[config.mk]
export PLATFORM = ihp-sg13g2
export DESIGN_NAME = usb_reg_bus_initiator
export DESIGN_NICKNAME = d
export VERILOG_FILES = /design/src/rtl/usb_reg_bus_initiator.sv
export SDC_FILE = /design/constraint.sdc
export NUM_CORES = 1
export LEC_CHECK = 0
export ABC_CLOCK_PERIOD_IN_PS = 1100
export BUFFER_PORTS_ARGS = -buffer_cell sg13g2_buf_2
export CAP_MARGIN = 40
export CORE_UTILIZATION = 30
export CTS_CLUSTER_SIZE = 5
export DETAILED_ROUTE_END_ITERATION = 8
export PLACE_DENSITY = 0.48
export SLEW_MARGIN = 10
export SYNTH_ARGS = -nofsm -noshare
export SYNTH_HDL_FRONTEND = slang
export SYNTH_SLANG_ARGS = --single-unit
[constraint.sdc]
create_clock -name usb_clk -period 1.1 [get_ports usb_clk]
set_input_delay 0.275 -clock usb_clk [delete_from_list [all_inputs] [get_ports usb_clk]]
set_output_delay 0.275 -clock usb_clk [all_outputs]
set_load 0.005 [all_outputs]
[src/rtl/usb_reg_bus_initiator.sv]
// Register-bus initiator: turns the MCU's asynchronous strobes into
// single-cycle reg_write / reg_read transactions in the usb_clk domain.
module usb_reg_bus_initiator #(
    parameter int pBYTECNT_SIZE = 7,
    parameter int pADDR_WIDTH   = 21,
    parameter int pREAD_LATENCY = 1,
    parameter int pSYNC_STAGES  = 2
) (
    input  logic                     usb_clk,
    input  logic                     reset,
    input  logic                     usb_cen,
    input  logic                     usb_rdn,
    input  logic                     usb_wrn,
    input  logic [pADDR_WIDTH-1:0]   usb_addr,
    input  logic [7:0]               usb_din,
    output logic [7:0]               usb_dout,
    output logic                     usb_isout,
    output logic [7:0]               reg_address,
    output logic [pBYTECNT_SIZE-1:0] reg_bytecnt,
    output logic [7:0]               write_data,
    input  logic [7:0]               read_data,
    output logic                     reg_read,
    output logic                     reg_write,
    output logic                     busy
);

    typedef enum logic [2:0] {
        IDLE      = 3'd0,
        WRITE     = 3'd1,
        READ_REQ  = 3'd2,
        READ_WAIT = 3'd3,
        READ_HOLD = 3'd4,
        RELEASE   = 3'd5
    } state_t;

    state_t state;
    state_t state_nxt;

    logic [pSYNC_STAGES-1:0] cen_sync;
    logic [pSYNC_STAGES-1:0] rdn_sync;
    logic [pSYNC_STAGES-1:0] wrn_sync;
    logic [pSYNC_STAGES-1:0] sync_ok;
    logic                    prev_rdn;
    logic                    prev_wrn;

    logic cen_s;
    logic rdn_s;
    logic wrn_s;
    logic start_wr;
    logic start_rd;
    logic capture;

    generate
        if (pADDR_WIDTH > pBYTECNT_SIZE + 8) begin : g_addr_hi
            logic unused_addr_hi;
            assign unused_addr_hi = ^usb_addr[pADDR_WIDTH-1:pBYTECNT_SIZE+8];
        end
    endgenerate

    assign cen_s = cen_sync[pSYNC_STAGES-1];
    assign rdn_s = rdn_sync[pSYNC_STAGES-1];
    assign wrn_s = wrn_sync[pSYNC_STAGES-1];

    // prev_* stay low until the reset value has been flushed out of the
    // chain, so a strobe held low across reset never looks like an edge.
    always_ff @(posedge usb_clk) begin
        if (reset) begin
            cen_sync <= '1;
            rdn_sync <= '1;
            wrn_sync <= '1;
            sync_ok  <= '0;
            prev_rdn <= 1'b0;
            prev_wrn <= 1'b0;
        end else begin
            cen_sync <= {cen_sync[pSYNC_STAGES-2:0], usb_cen};
            rdn_sync <= {rdn_sync[pSYNC_STAGES-2:0], usb_rdn};
            wrn_sync <= {wrn_sync[pSYNC_STAGES-2:0], usb_wrn};
            sync_ok  <= {sync_ok[pSYNC_STAGES-2:0], 1'b1};
            prev_rdn <= sync_ok[pSYNC_STAGES-1] & rdn_s;
            prev_wrn <= sync_ok[pSYNC_STAGES-1] & wrn_s;
        end
    end

    assign start_wr = (state == IDLE) & ~cen_s & prev_wrn & ~wrn_s;
    assign start_rd = (state == IDLE) & ~cen_s & prev_rdn & ~rdn_s
                      & ~start_wr;

    always_ff @(posedge usb_clk) begin
        if (reset) begin
            state <= IDLE;
        end else begin
            state <= state_nxt;
        end
    end

    always_comb begin
        state_nxt = state;
        unique case (state)
            IDLE: begin
                if (start_wr) begin
                    state_nxt = WRITE;
                end else if (start_rd) begin
                    state_nxt = READ_REQ;
                end
            end
            WRITE: begin
                state_nxt = RELEASE;
            end
            READ_REQ: begin
                state_nxt = (pREAD_LATENCY == 0) ? READ_HOLD : READ_WAIT;
            end
            READ_WAIT: begin
                state_nxt = READ_HOLD;
            end
            READ_HOLD: begin
                if (rdn_s | cen_s) begin
                    state_nxt = IDLE;
                end
            end
            RELEASE: begin
                if (wrn_s & rdn_s) begin
                    state_nxt = IDLE;
                end
            end
            default: begin
                state_nxt = IDLE;
            end
        endcase
    end

    always_comb begin
        reg_write = 1'b0;
        reg_read  = 1'b0;
        usb_isout = 1'b0;
        busy      = 1'b1;
        capture   = 1'b0;
        unique case (state)
            IDLE: begin
                busy = 1'b0;
            end
            WRITE: begin
                reg_write = 1'b1;
            end
            READ_REQ: begin
                reg_read = 1'b1;
                capture  = (pREAD_LATENCY == 0);
            end
            READ_WAIT: begin
                capture = 1'b1;
            end
            READ_HOLD: begin
                usb_isout = 1'b1;
            end
            RELEASE: begin
                busy = 1'b1;
            end
            default: begin
                busy = 1'b1;
            end
        endcase
    end

    always_ff @(posedge usb_clk) begin
        if (reset) begin
            reg_address <= '0;
            reg_bytecnt <= '0;
            write_data  <= '0;
            usb_dout    <= '0;
        end else begin
            if (start_wr | start_rd) begin
                reg_address <= usb_addr[pBYTECNT_SIZE+7:pBYTECNT_SIZE];
                reg_bytecnt <= usb_addr[pBYTECNT_SIZE-1:0];
                write_data  <= usb_din;
            end
            if (capture) begin
                usb_dout <= read_data;
            end
        end
    end

endmodule
* After elaboration in Yosys (flattened, before gate mapping)
Cells that the tools add are included.
** Word-level totals
- Output and inout port bits :: 35
- Flip-flop bits (word level) :: 44
- Word-level logic and storage cells :: 48
- Bits of input ports :: 42
** Cells by class
- Eq/ne operators :: 8
- Muxes and demuxes :: 11
- Reductions and logical operators :: 2
- Bitwise operators :: 15
** Operators with widths (number)
- case mux 3 bit (6 select lines) :: 1
- two-way mux 3 bit :: 4
- AND 1 bit :: 9
- equality test 3 x 2 -> 1 bit (second input constant) :: 2
- equality test 3 bit (second input constant) :: 2
- two-way mux 1 bit :: 6
- inequality test 2 bit (second input constant) :: 2
- NOT 1 bit :: 4
- equality test 3 x 1 -> 1 bit (second input constant) :: 1
- logical NOT 3 bit :: 1
- inequality test 3 bit (second input constant) :: 1
- AND reduction 3 bit :: 1
- bitwise OR 1 bit :: 2

* Longest topological paths before layout
Gate-level depths: netlist of run 1.
- Depth after elaboration :: 9
- Depth in mapped cells :: 5
- Depth with buffers taken out :: 3

* Least setup slack after synthesis of run 1
OpenSTA, ideal clock, no wires.
- Path kind :: register to register
- Start point :: register state[0]
- End point :: register reg_address[0]
- Clock period less this slack :: 997 ps
- Buffers on the path :: 2
- Arrival time :: 876 ps
- Setup slack :: 103 ps
- Cell stages (with the launch flop) :: 6
- Cells stage by stage :: dfrbpq_1 -> buf_8 -> or4_1 -> a21oi_2 -> buf_8 -> mux2_1
** On the way
- Cells in the longest elaborated chain, start to end :: 7
- Elaborated cells on any way between the ends :: 9
- Those cells by class :: bitwise (8); reduce/logical (1)
** Ends and longest elaborated chain
- start, declared :: line 36 : state_t state;
- start signal, assigned :: line 92 : state <= state_nxt;
- logical NOT 3 bit (*) :: line 84, 85
- AND 1 bit (*) :: line 84, 85
- AND 1 bit (2 in a row) :: line 84 : assign start_wr = (state == IDLE) & ~cen_s & prev_wrn & ~wrn_s;
- NOT 1 bit :: line 86 : & ~start_wr;
- AND 1 bit :: line 86
- bitwise OR 1 bit (*) :: line 170 : if (start_wr | start_rd) begin
- end signal, assigned :: line 171 : reg_address <= usb_addr[pBYTECNT_SIZE+7:pBYTECNT_SIZE];
- end, declared :: line 18 : output logic [7:0] reg_address,
Mark *: on every way between the ends. The rest lies on a longest branch, timed or not.
A chain may end at the register's enable or synchronous reset.

* Final worst setup path of run 1
- Start point :: register state[0]
- End point :: output reg_read
** On the way
- Cells in the longest elaborated chain, start to end :: 2
** Ends and longest elaborated chain
- equality test 3 x 2 -> 1 bit :: line 137 : unique case (state)
- two-way mux 1 bit :: line 137
- end, declared :: line 22 : output logic reg_read,
Every way passes these cells.

==> results.md, run 1 <==
- The hold path startpoint is usb_rdn.
- The number of clock buffers added by TritonCTS is 9.
- The worst register-to-register path begins at state[0].
- The tree is rooted in a buf_4.
- The via count of the first global-routing pass is 1660.
- The maximum net fanout on the critical path is 4.
- Data arrives at the worst endpoint at between 0.7 and 0.8 ns.
- The kind of capture point of the worst setup path is an output pin.
- The clock latency on the worst-skew pair is 0.23 ns.
- The number of hold violations in the final report was 0.
- The vertical extent of the die is approximately 150 um.
- The final max-slew violation count came to 0.
- The detailed-route via count is 1439.
- The global route total overflow is 0.
- Averaged over all synthesized cells, the footprint is 20.5 um2.
- The clock net in this run drives a total of 44 sinks.
- The number of standard cells after synthesis is roughly 180.
- The number of violations reported at the end of detailed-routing iteration 0 is 34.
- Yosys attributes the largest share of cell area to dfrbpq_1, mux2_1, nor2b_1.
- The critical path goes through buf_8, inv_4, nand3_1, inv_1, buf_2.
- The run finished with clean final reports.
- The count of hold buffers inserted by post-cts repair is 0.
- Dividing the detail-routed wire length by the instance count gives between 20 and 25 um.
- The wire length of the first global-routing pass is between 10000 and 15000 um.
- The clock passes through at most 2 buffers.
- The final count of negative-setup-slack endpoints is 0.
- The commonest cells after synthesis are nor2b_1, dfrbpq_1, mux2_1.
- The register-to-register setup slack is about 0.080 ns.
- Counting instances, the worst hold path has a depth of 2.
- The max-fanout violation count is 0.
- Summing the areas of all compound-gate instances in the mapped netlist gives roughly 2.2% of the synthesized area.
- The CTS tree is done.
- The initial utilization of the core area, before any placement, comes to between 30% and 40%.
- The worst hold margin is 0.212 ns.
- The logic depth of the worst register-to-register path is 6.
- The cell area after technology mapping is approximately 0.0037 mm2.
- The portion of netlist area occupied by mux cells is approximately 15%.
- The dominant combinational cell family by area after synthesis is simple AND/OR/NAND/NOR gates.
- In the global route stage, overall resource usage came out at 4.44%.
- Setup slack on the critical path of the routed design comes to roughly 0.069 ns.
- The fraction of synthesized cell area taken by the top area cell type is roughly 58%.
- The post-route DRC violation count is 0.
- The worst-case vdd ir drop is approximately 4500 uV.
- The classification of the worst setup path is flop to output pin.
- The tool flagged a number of max-cap violations equal to 0.
- The initial antenna violation count came to 0.
- The endpoint identified for the worst register-to-register timing path is write_data[3].
- In this run the count of I/O pins placed on the die edge is slightly below 80.
- The H-tree was split into 3 levels.
- The share of synthesized area occupied by flip-flops and latches is 57.9%.
- Entering global routing, the biggest net connects 9 pins.
- After clock tree synthesis, the clock-pin slew on the worst setup and hold paths is around 0.05 ns.
- The path category of the worst min-delay check is input pin to flop.
- The area growth from synthesis to layout is 36.0%.
- OpenSTA, run right after detailed placement, puts the worst setup slack at roughly 0.014 ns.
- In this run, synthesis produced a sequential element count of 44.
- After Yosys synthesis, and, or, nand and nor cells account for between 20% and 30% of the synthesized area.
- The post-layout net count is around 360.
- The number of well taps is 0.
- The leading cell type by number of instances after synthesis is nor2b_1.
- Of the cells placed in the final design, the portion with a size suffix greater than 1 is 31.5%.
- After detailed routing, the number of vias per cell comes to between 4 and 5.
- For hold timing, the worst endpoint is rdn_sync[0].
- The post-detailed-route count of antenna-violating nets is 0.
- In this run the static leakage power is roughly 470 nW.
- The fmax is approximately 970 MHz.
- The synthesized netlist contains 21 unique library cells.
- Across the routed clock network, the largest skew measured is between 0.005 and 0.006 ns.
- At the end of routability-driven placement, the weighted congestion stood at ~0.52.
- The number of cell rows is 29.
- The number of antenna repair diodes is 0.
- For this run, the number of Yosys warnings is 1.
- The final critical path takes up a little over nine tenths of the cycle.
- Among all stages on the critical path, the largest delay is contributed by dfrbpq_2.
- The required time of the critical path is between 0.8 and 0.9 ns.
- Setup repair after global routing could not meet its margin everywhere.
- The core footprint is 0.0122 mm2.
- In this run the power density over the cells is a little under 600 mW/mm2.
- The count of input and output buffers is 70.
- The parity-gate share of the synthesized area counting xor and xnor cells is 0%.
- The routed design could run at a clock period as short as ~1 ns.
- Among all flip-flop cells after synthesis, the most frequent one is dfrbpq_1.
- The startpoint type of the worst setup path is a flop.
- The max-slew headroom at the worst pin is a little over nine tenths.
- Summed over all layers, the routed wires come to roughly 6600 um.
- On the worst path, the slowest cell contributes a delay of 0.20 ns.
- The actual transition at the worst max-transition pin is 0.149 ns.
- The first-pass iteration count of the detailed router is 4.
- The estimated wirelength of the detail-placed design is 5140 um.
- The horizontal extent of the die is 146 um.
- The die area is approximately 0.021 mm2.
- The largest total area in the synthesized netlist belongs to dfrbpq_1.
## metrics by stage
stage          total power, mW  utilization [%]  instance area [um2]  std cells  TNS [ns]
2_1_floorplan             2.26                -                 4040        225         0
3_3_place_gp              2.32             39.4                 4790        307         0
3_5_place_dp              2.33             39.4                 4790        307         0
4_1_cts                   3.01             41.0                 4990        323         0
5_1_grt                   3.09             41.7                 5070        324   -0.0102
6_report                  2.98             41.7                 5070        324         0
## cell usage in the layout (no fill, tap or decap), types with 2 or more instances in the layout
master | synthesis | final
tiehi | 1 | 44
a221oi_1 | 2 | 2
buf_1 | 7 | 12
inv_1 | 5 | 7
nand2b_1 | 3 | 3
nand3b_1 | 2 | 2
nand3_1 | 2 | 2
nand2_1 | 3 | 3
dfrbpq_2 | 0 | 2
dfrbpq_1 | 44 | 42
buf_4 | 0 | 10
buf_8 | 3 | 9
buf_2 | 0 | 74
o21ai_1 | 2 | 2
nor2b_1 | 51 | 50
or2_1 | 7 | 7
mux2_1 | 28 | 28
mux2_2 | 3 | 3
and2_1 | 12 | 12
nor2_1 | 3 | 3
## where the power goes
part	internal (mW)	switching [mW]	total, mW
registers	2.16	0.00400	2.16
clock network	0.312	0.366	0.678
logic	0.0798	0.0608	0.141
total	2.55	0.431	2.98
## how the worst max path moves through the flow
stage	from	end	slack, ns	cells after the start
after global routing	state[2]	reg_read	-0.009	5
after CTS	state[0]	reg_read	0.0009	5
final	state[0]	reg_read	0.07	5
after global placement	state[2]	reg_bytecnt[4]	0.02	4
after detailed placement	state[2]	write_data[6]	0.01	4
after floorplan	state[0]	reg_address[0]	0.10	5
## routing by layer
metal	track usage [%]	up-vias	wire length, um
Metal4	0	0	18
Metal1	-	865	-
Metal3	7.51	4	3100
Metal5	0	-	0
Metal2	10.6	570	3470
## cells by family after synthesis
| group | count (synthesis) |
|---|---|
| other | 1 |
| flip-flops | 44 |
| AND/OR/NAND/NOR | 84 |
| multiplexers | 31 |
| AO/OA/AOI/OAI | 7 |
| buffers and inverters | 15 |
## what timing repair did
item | CTS | global route
pin swaps | 1 | 2
endpoints found under the setup margin | 3 | 4
cloned | 0 | 0
gates resized for setup | 2 | 12
setup buffers | 3 | 1
## layout make-up
class                      count  area, um2
timing repair buffer          96        985
clock inverter                 4       21.8
multi-input combinational    122       1420
clock buffer                   9        131
inverter                       5       34.5
tie                           44        319
sequential                    44       2160
fill                         773       7090
## critical path: cells and delay by family (launching register included)
kind / cells / cell delay (ns)
buf+inv: 4 / 0.23
flops: 1 / 0.20
simple gates: 1 / 0.10
## registers in the layout, summed over array words and instances (netlist names)
| name | count |
|---|---|
| prev_rdn | 1 |
| usb_dout | 8 |
| state | 3 |
| sync_ok | 2 |
| reg_bytecnt | 7 |
| write_data | 8 |
| cen_sync | 2 |
| reg_address | 8 |
| wrn_sync | 2 |
| rdn_sync | 2 |
| prev_wrn | 1 |
Note: power is estimated with default switching activity, not from simulation.
==> run 2, diff against run 1 <==
ABC_AREA = 1   (was default)
==> results.md, run 2 <==
- The number of warnings issued by yosys is 1 (unchanged).
- In the layout the commonest cells are buf_2, nor2_1, tiehi.
- The largest net degree at the start of global routing is 9 (unchanged).
- The power density normalized to cell area is 753 mW/mm2 (+28%).
- The critical path ends at reg_read.
- The number of violations reported at the end of detailed-routing iteration 0 is 38 (+12%).
- The post-route clock skew came to 0.00426 ns (-0.000969 ns).
- After synthesis, the cell types taking the most area are dfrbpq_1, nor2_1, nand3_1.
- The fraction of the cycle the final worst path needs came to 91.9% (-1.8 points).
- The endpoint identified for the worst register-to-register timing path is write_data[1].
- The detailed-route via count was 1669 (+16%).
- The total cell area at the placement stage is 0.00468 mm2 (-2.2%).
- The routed length on Metal3 came to 3230 um (+4.2%).
- The classification of the worst setup path is flop to output pin.
- The largest registers in the layout are reg_address x8, usb_dout x8, write_data x8.
- The clock group share of total power is 18.4% (-4.4 points).
- The switching part of the total was 22.5% (+8.1 points).
- TritonCTS built the clock tree.
- The horizontal extent of the die is 145 um (-0.89%).
- The vertical extent of the die is 145 um (-0.89%).
- The post-detailed-route count of antenna-violating nets is 0 (unchanged).
- The max-slew headroom at the worst pin was 92.9% (-1.2 points).
- The unique cell type count in the Yosys netlist was 18 (-14%).
- The run finished with clean final reports.
- The slowest stage of the critical path belongs to the cell dfrbpq_2.
- The post-synthesis register bit count is 44 (unchanged).
- The max-fanout violation count is 0 (unchanged).
- The actual transition at the worst max-transition pin is 0.179 ns (+0.0304 ns).
- The wire length on Metal2 is 3880 um (+12%).
- The design internal power was 2.85 mW (+12%).
- By count the netlist is led by nor2_1, dfrbpq_1, inv_1.
- STA classifies the critical path startpoint as a flop.
- The core footprint is 0.0116 mm2 (-4.7%).
- In this run the top signal layer used is Metal4.
- The maximum clock path buffer count was 2 (unchanged).
- The leading cell type by number of instances after synthesis is nor2_1.
- The final max-slew violation count is 0 (unchanged).
- The final count of negative-setup-slack endpoints is 0 (unchanged).
- The vias per cell is 4.46 (+0.48%).
- The leakage power is 432 nW (-7.4%).
- The layout filler cell count came to 766 (-0.91%).
- The estimated wirelength of the detail-placed design came to 5680 um (+10%).
- Setup repair after global routing left no endpoint under its margin.
- The global route total overflow is 0 (unchanged).
- The fraction of synthesized cell area taken by the top area cell type is 59.3% (+1.4 points).
- The kind of capture point of the worst setup path is an output pin.
- The wire length of the first global-routing pass was 11100 um (+8.1%).
- The biggest area contributor in the post-synthesis netlist is dfrbpq_1.
- The data arrival time of the critical path came to 0.74 ns (-0.02 ns).
- The count of input and output buffers is 70 (unchanged).
- The switching power of the nets was 829 uW (+92%).
- The minimum period implied by the final worst setup slack is 1.01 ns (-0.0194 ns).
- The logic depth of the worst register-to-register path is 6 (unchanged).
- The logic gate share of total power is 19.5% (+15 points).
- The number of cell rows is 28 (-3.4%).
- The tree is rooted in a buf_4.
- The critical path goes through buf_8, nand2_1, inv_1, buf_2.
- Relative to the synthesized area, the layout overhead comes to 34.4%.
- The share of layout cells above drive strength 1 is 27.0% (-4.5 points).
- The wire length per cell was 19.1 um (-6.2%).
- The number of well taps was 0 (unchanged).
- The routability-driven placement congestion ratio is 0.495 (-4.8%).
- The average cell area after synthesis is 15.3 um2 (-25%).
- The library cell used most frequently in the layout, excluding fill and tap cells, is buf_2.
- Among all flip-flop cells after synthesis, the most frequent one is dfrbpq_1.
- The I/O pin count is 77 (unchanged).
- The clock-pin slew on the worst setup and hold paths was 0.05 ns (about the same).
- The required time of the critical path is 0.82 ns (about the same).
- The proportion of power drawn by flip-flops and latches was 62.1% (-10 points).
- The number of standard cells after synthesis came to 238 (+31%).
- The origin of the critical flop-to-flop path is state[2].
- The die area is 0.0211 mm2 (-1.8%).
- The number of antenna repair diodes is 0 (unchanged).
- The worst-case vdd ir drop is 5720 uV (+26%).
- The initial antenna violation count came to 0 (unchanged).
- The number of violations of the max-capacitance limit came to 0 (unchanged).
- The effective utilization at floorplan is 31.4% (+0.76 points).
- The share of synthesized area occupied by flip-flops and latches is 59.3% (+1.4 points).
- The number of cells traversed by the worst hold path came to 2 (unchanged).
- The biggest cell delay along the critical path is 0.20 ns (about the same).
- The maximum net fanout on the critical path was 5 (+1).
- The post-route DRC violation count came to 0 (unchanged).
- The start point of the critical path is state[1].
- The total routed wirelength is 7140 um (+8.3%).
- The cell area after technology mapping is 0.00364 mm2 (-2.3%).
- The H-tree depth is 3 (unchanged).
- The worst hold path belongs to the class input pin to flop.
- The post-layout net count is 414 (+14%).
- The clock sink count is 44 (unchanged).
- The setup total negative slack is 0 ns (unchanged).
- The number of clock buffers inserted by TritonCTS came to 9 (unchanged).
- The clock latency on the worst-skew pair came to 0.23 ns (about the same).
- The first-pass iteration count of the detailed router is 3 (-1).
- The via count of the first global-routing pass came to 1749 (+5.4%).
- The cell area after layout came to 0.00489 mm2 (-3.5%).
- The fmax is 989 MHz (+1.9%).
- The Metal4 layer wire length in the routed design was 19 um (+5.6%).
- The register-to-register setup slack was 0.11 ns (+0.03 ns).
- The total global-route track usage is 4.80% (+0.36 points).
- The number of hold violations in the final report is 0 (unchanged).
run 2: changes by cell type in the layout (fill, tap and decap cells not counted), moves of 5 or more:
cell     delta
or2_1       -7
nor2_1     +50
o21ai_1     +7
nor2b_1    -46
inv_1      +32
mux2_1     -28
a21oi_1     +9
buf_8       -6
and2_1     -12
nand2_1    +26
nand3_1    +24
buf_2       +5
run 2: power groups by stage:
stage	sequential (mW)	clock, mW	combinational (mW)
finish	2.29	0.678	0.717
floorplan	2.30	0	0.374
global route	2.29	0.778	0.808
global placement	2.30	0	0.663
detailed placement	2.30	0	0.671
CTS	2.27	0.708	0.674
run 2: worst min-delay path by stage:
stage                            end        from  slack, ns
final                       state[2]       reset       0.18
after global routing        state[2]       reset       0.16
after CTS                   state[2]       reset       0.17
after detailed placement  sync_ok[1]  sync_ok[0]       0.25
after global placement    sync_ok[1]  sync_ok[0]       0.25
after floorplan           sync_ok[1]  sync_ok[0]       0.24
run 2: cells by family after synthesis:
family	after synthesis	share of synthesized area [%]
simple gates	126	27.7
buf+inv	47	7.73
other cells	1	0.200
flops	44	59.3
compound gates	20	5.14
run 2: critical path: cells and delay by family (launching register included):
| family | cells | cell delay, ns |
|---|---|---|
| AND/OR/NAND/NOR | 1 | 0.06 |
| buffers and inverters | 3 | 0.24 |
| flip-flops | 1 | 0.20 |
run 2: cell type report:
cell class | count | area, um2 | area share [%]
clock buffers | 9 | 131 | 2.67
clock inverters | 4 | 21.8 | 0.445
inverters | 36 | 198 | 4.04
multi-input cells | 146 | 1210 | 24.7
flip-flops and latches | 44 | 2160 | 44.2
tie cells | 44 | 319 | 6.53
repair buffers | 91 | 853 | 17.4
run 2: what timing repair did:
action,in CTS,in global routing
setup buffers,0,1
hold buffers,0,0
hold endpoints to repair,0,0
gates resized for setup,0,14
endpoints found under the setup margin,0,27
run 2: per-layer routing:
metal / vias to the layer above / global-route usage [%]
Metal1: 992 / -
Metal2: 673 / 12.0
Metal3: 4 / 7.74
Metal4: 0 / 0
Metal5: - / 0
run 2: per-stage QoR:
step	power, mW	util, %	hold slack, ns	cells	worst slack [ns]
2_1_floorplan	2.68	-	0.243	281	0.199
3_3_place_gp	2.96	40.4	0.249	360	0.0847
3_5_place_dp	2.97	40.4	0.252	360	0.0652
4_1_cts	3.65	41.8	0.169	373	0.000487
5_1_grt	3.87	42.2	0.157	374	0.00158
6_report	3.68	42.2	0.181	374	0.0887
==> run 3, diff against run 2 <==
ABC_CLOCK_PERIOD_IN_PS = 1000   (was 1100)
clock period = 1 ns   (was 1.1 ns; I/O delays follow)
==> results.md, run 3 (synthesis results as in run 2) <==
- The detailed-route via count was 1700 (+1.9%).
- The number of hold violations in the final report came to 0 (unchanged).
- The leading cell type in the layout, fill and taps excluded is buf_2.
- The run finished with clean final reports.
- The slowest stage of the critical path belongs to the cell dfrbpq_2.
- The maximum clock path buffer count is 2 (unchanged).
- The worst-case vdd ir drop came to 6920 uV (+21%).
- The clock-pin slew on the worst setup and hold paths is 0.05 ns (about the same).
- The post-layout net count is 424 (+2.4%).
- The layout filler cell count is 758 (-1.0%).
- The vias per cell is 4.43 (-0.80%).
- The final max-slew violation count came to 0 (unchanged).
- The worst slack at placement is 0.0244 ns (-0.0409 ns).
- The number of clock buffers inserted by TritonCTS was 9 (unchanged).
- Based on the critical path, the design can be clocked at up to about 1000 MHz.
- The count of input and output buffers is 70 (unchanged).
- The CTS tree is done.
- The startpoint type of the worst setup path is a flop.
- The path category of the worst min-delay check is input pin to flop.
- The number of violations reported at the end of detailed-routing iteration 0 was 58 (+53%).
- The estimated wirelength of the detail-placed design is 5570 um (-1.9%).
- The initial antenna violation count is 0 (unchanged).
- The leakage power is 425 nW (-1.5%).
- Traced cell by cell, the critical path runs through buf_8, nor2_2, nand2_2, inv_2, buf_2.
- The via count of the first global-routing pass is 1793 (+2.5%).
- The global route total overflow came to 0 (unchanged).
- The H-tree depth is 3 (unchanged).
- The die area was 0.0211 mm2 (unchanged).
- The library cells used most frequently in the layout, excluding fill and tap cells, are buf_2, nor2_1, tiehi.
- The wire length of the first global-routing pass was 11100 um (-0.13%).
- The total cell area at the placement stage is 0.00473 mm2 (+0.89%).
- The wire length per cell is 18.4 um (-3.4%).
- The max-slew headroom at the worst pin was 95.0% (+2.2 points).
- The setup total negative slack was 0 ns (unchanged).
- The classification of the worst setup path is flop to output pin.
- The total placed cells including tap cells is 363 (+0.83%).
- The post-route DRC violation count is 0 (unchanged).
- The effective utilization at floorplan is 31.4% (unchanged).
- The worst path in the final design needs a cycle of roughly 0.97 ns, including I/O delays and setup.
- The critical path's top delay family is flip-flops.
- Clock tree synthesis selected as its root buffer the cell buf_4.
- The kind of capture point of the worst setup path is an output pin.
- The largest registers in the layout are reg_address x8, usb_dout x8, write_data x8.
- The vertical extent of the die came to 145 um (unchanged).
- The I/O pin count is 77 (unchanged).
- The clock sink count is 44 (unchanged).
- The horizontal extent of the die is 145 um (unchanged).
- Setup repair after global routing could not meet its margin everywhere.
- The clock latency on the worst-skew pair was 0.23 ns (about the same).
- The largest net degree at the start of global routing came to 9 (unchanged).
- The utilization after layout was 43.2% (+1.0 points).
- The required time of the critical path is 0.75 ns (-0.07 ns).
- The number of violations of the max-capacitance limit came to 0 (unchanged).
- The post-layout instance count excluding filler cells is 384 (+2.7%).
- The core footprint is 0.0116 mm2 (unchanged).
- The post-route clock skew is 0.00522 ns (+0.000955 ns).
- After layout, the worst path uses a little over nine tenths of the clock period.
- The area growth from synthesis to layout is 37.7%.
- The count of buffering cells on the critical path with inverters included is 3 (unchanged).
- The routability-driven placement congestion ratio was 0.496 (+0.20%).
- The final count of negative-setup-slack endpoints is 0 (unchanged).
- The actual transition at the worst max-transition pin is 0.125 ns (-0.0539 ns).
- The biggest cell delay along the critical path was 0.20 ns (about the same).
- The least setup slack across all paths after layout is 0.0288 ns (-0.0600 ns).
- The count of hold buffers inserted by post-cts repair came to 0 (unchanged).
- The first-pass iteration count of the detailed router was 3 (unchanged).
- The share of layout cells above drive strength 1 came to 29.7% (+2.7 points).
- The max-fanout violation count is 0 (unchanged).
- The cell area after layout came to 0.00501 mm2 (+2.4%).
- The number of antenna repair diodes is 0 (unchanged).
- The maximum net fanout on the critical path is 4 (-1).
- The post-detailed-route count of antenna-violating nets is 0 (unchanged).
- The number of well taps is 0 (unchanged).
- The power density normalized to cell area is 827 mW/mm2 (+9.8%).
- The total routed wirelength came to 7080 um (-0.81%).
- The number of cell rows is 28 (unchanged).
- The total global-route track usage is 4.73% (-0.075 points).
- The data arrival time of the critical path is 0.72 ns (-0.02 ns).
-- run 3: per-stage QoR --
stage / hold slack, ns / power, mW
after floorplan: 0.243 / 2.94
after global placement: 0.248 / 3.27
after detailed placement: 0.251 / 3.27
after CTS: 0.152 / 4.10
after global routing: 0.151 / 4.35
final: 0.163 / 4.14
-- run 3: final timing paths --
check              from         end  slack (ns)  cells after the start
max            state[1]   usb_isout        0.03                      5
min reg2reg  sync_ok[0]  sync_ok[1]        0.26                      1
min               reset  sync_ok[1]        0.16                      2
max reg2reg    state[1]    state[1]        0.10                      8
-- run 3: power by group --
group	internal (mW)	total, mW	switching, mW
Clock	0.343	0.746	0.403
Combinational	0.391	0.876	0.485
Sequential	2.47	2.52	0.0491
Total	3.20	4.14	0.937
-- run 3: area by class of cell --
cell class	instances	area (um2)	area share, %
clock buffer	9	131	2.61
sequential	44	2160	43.1
inverter	36	201	4.02
timing repair buffer	101	953	19.0
clock inverter	4	21.8	0.435
multi-input combinational	146	1220	24.4
tie	44	319	6.37
-- run 3: metal layers --
layer / part of all wire, % / GRT usage (%) / vias to the layer above / wire [um]
Metal1: - / - / 1012 / -
Metal2: 53 / 11.4 / 682 / 3780
Metal3: 47 / 7.93 / 6 / 3290
Metal4: 0.085 / 0 / 0 / 6
Metal5: 0 / 0 / - / 0
-- run 3: what timing repair did --
item,in CTS,in global routing
setup buffers,4,4
setup endpoints to repair,3,35
resized for setup,5,18
pin swaps,0,4
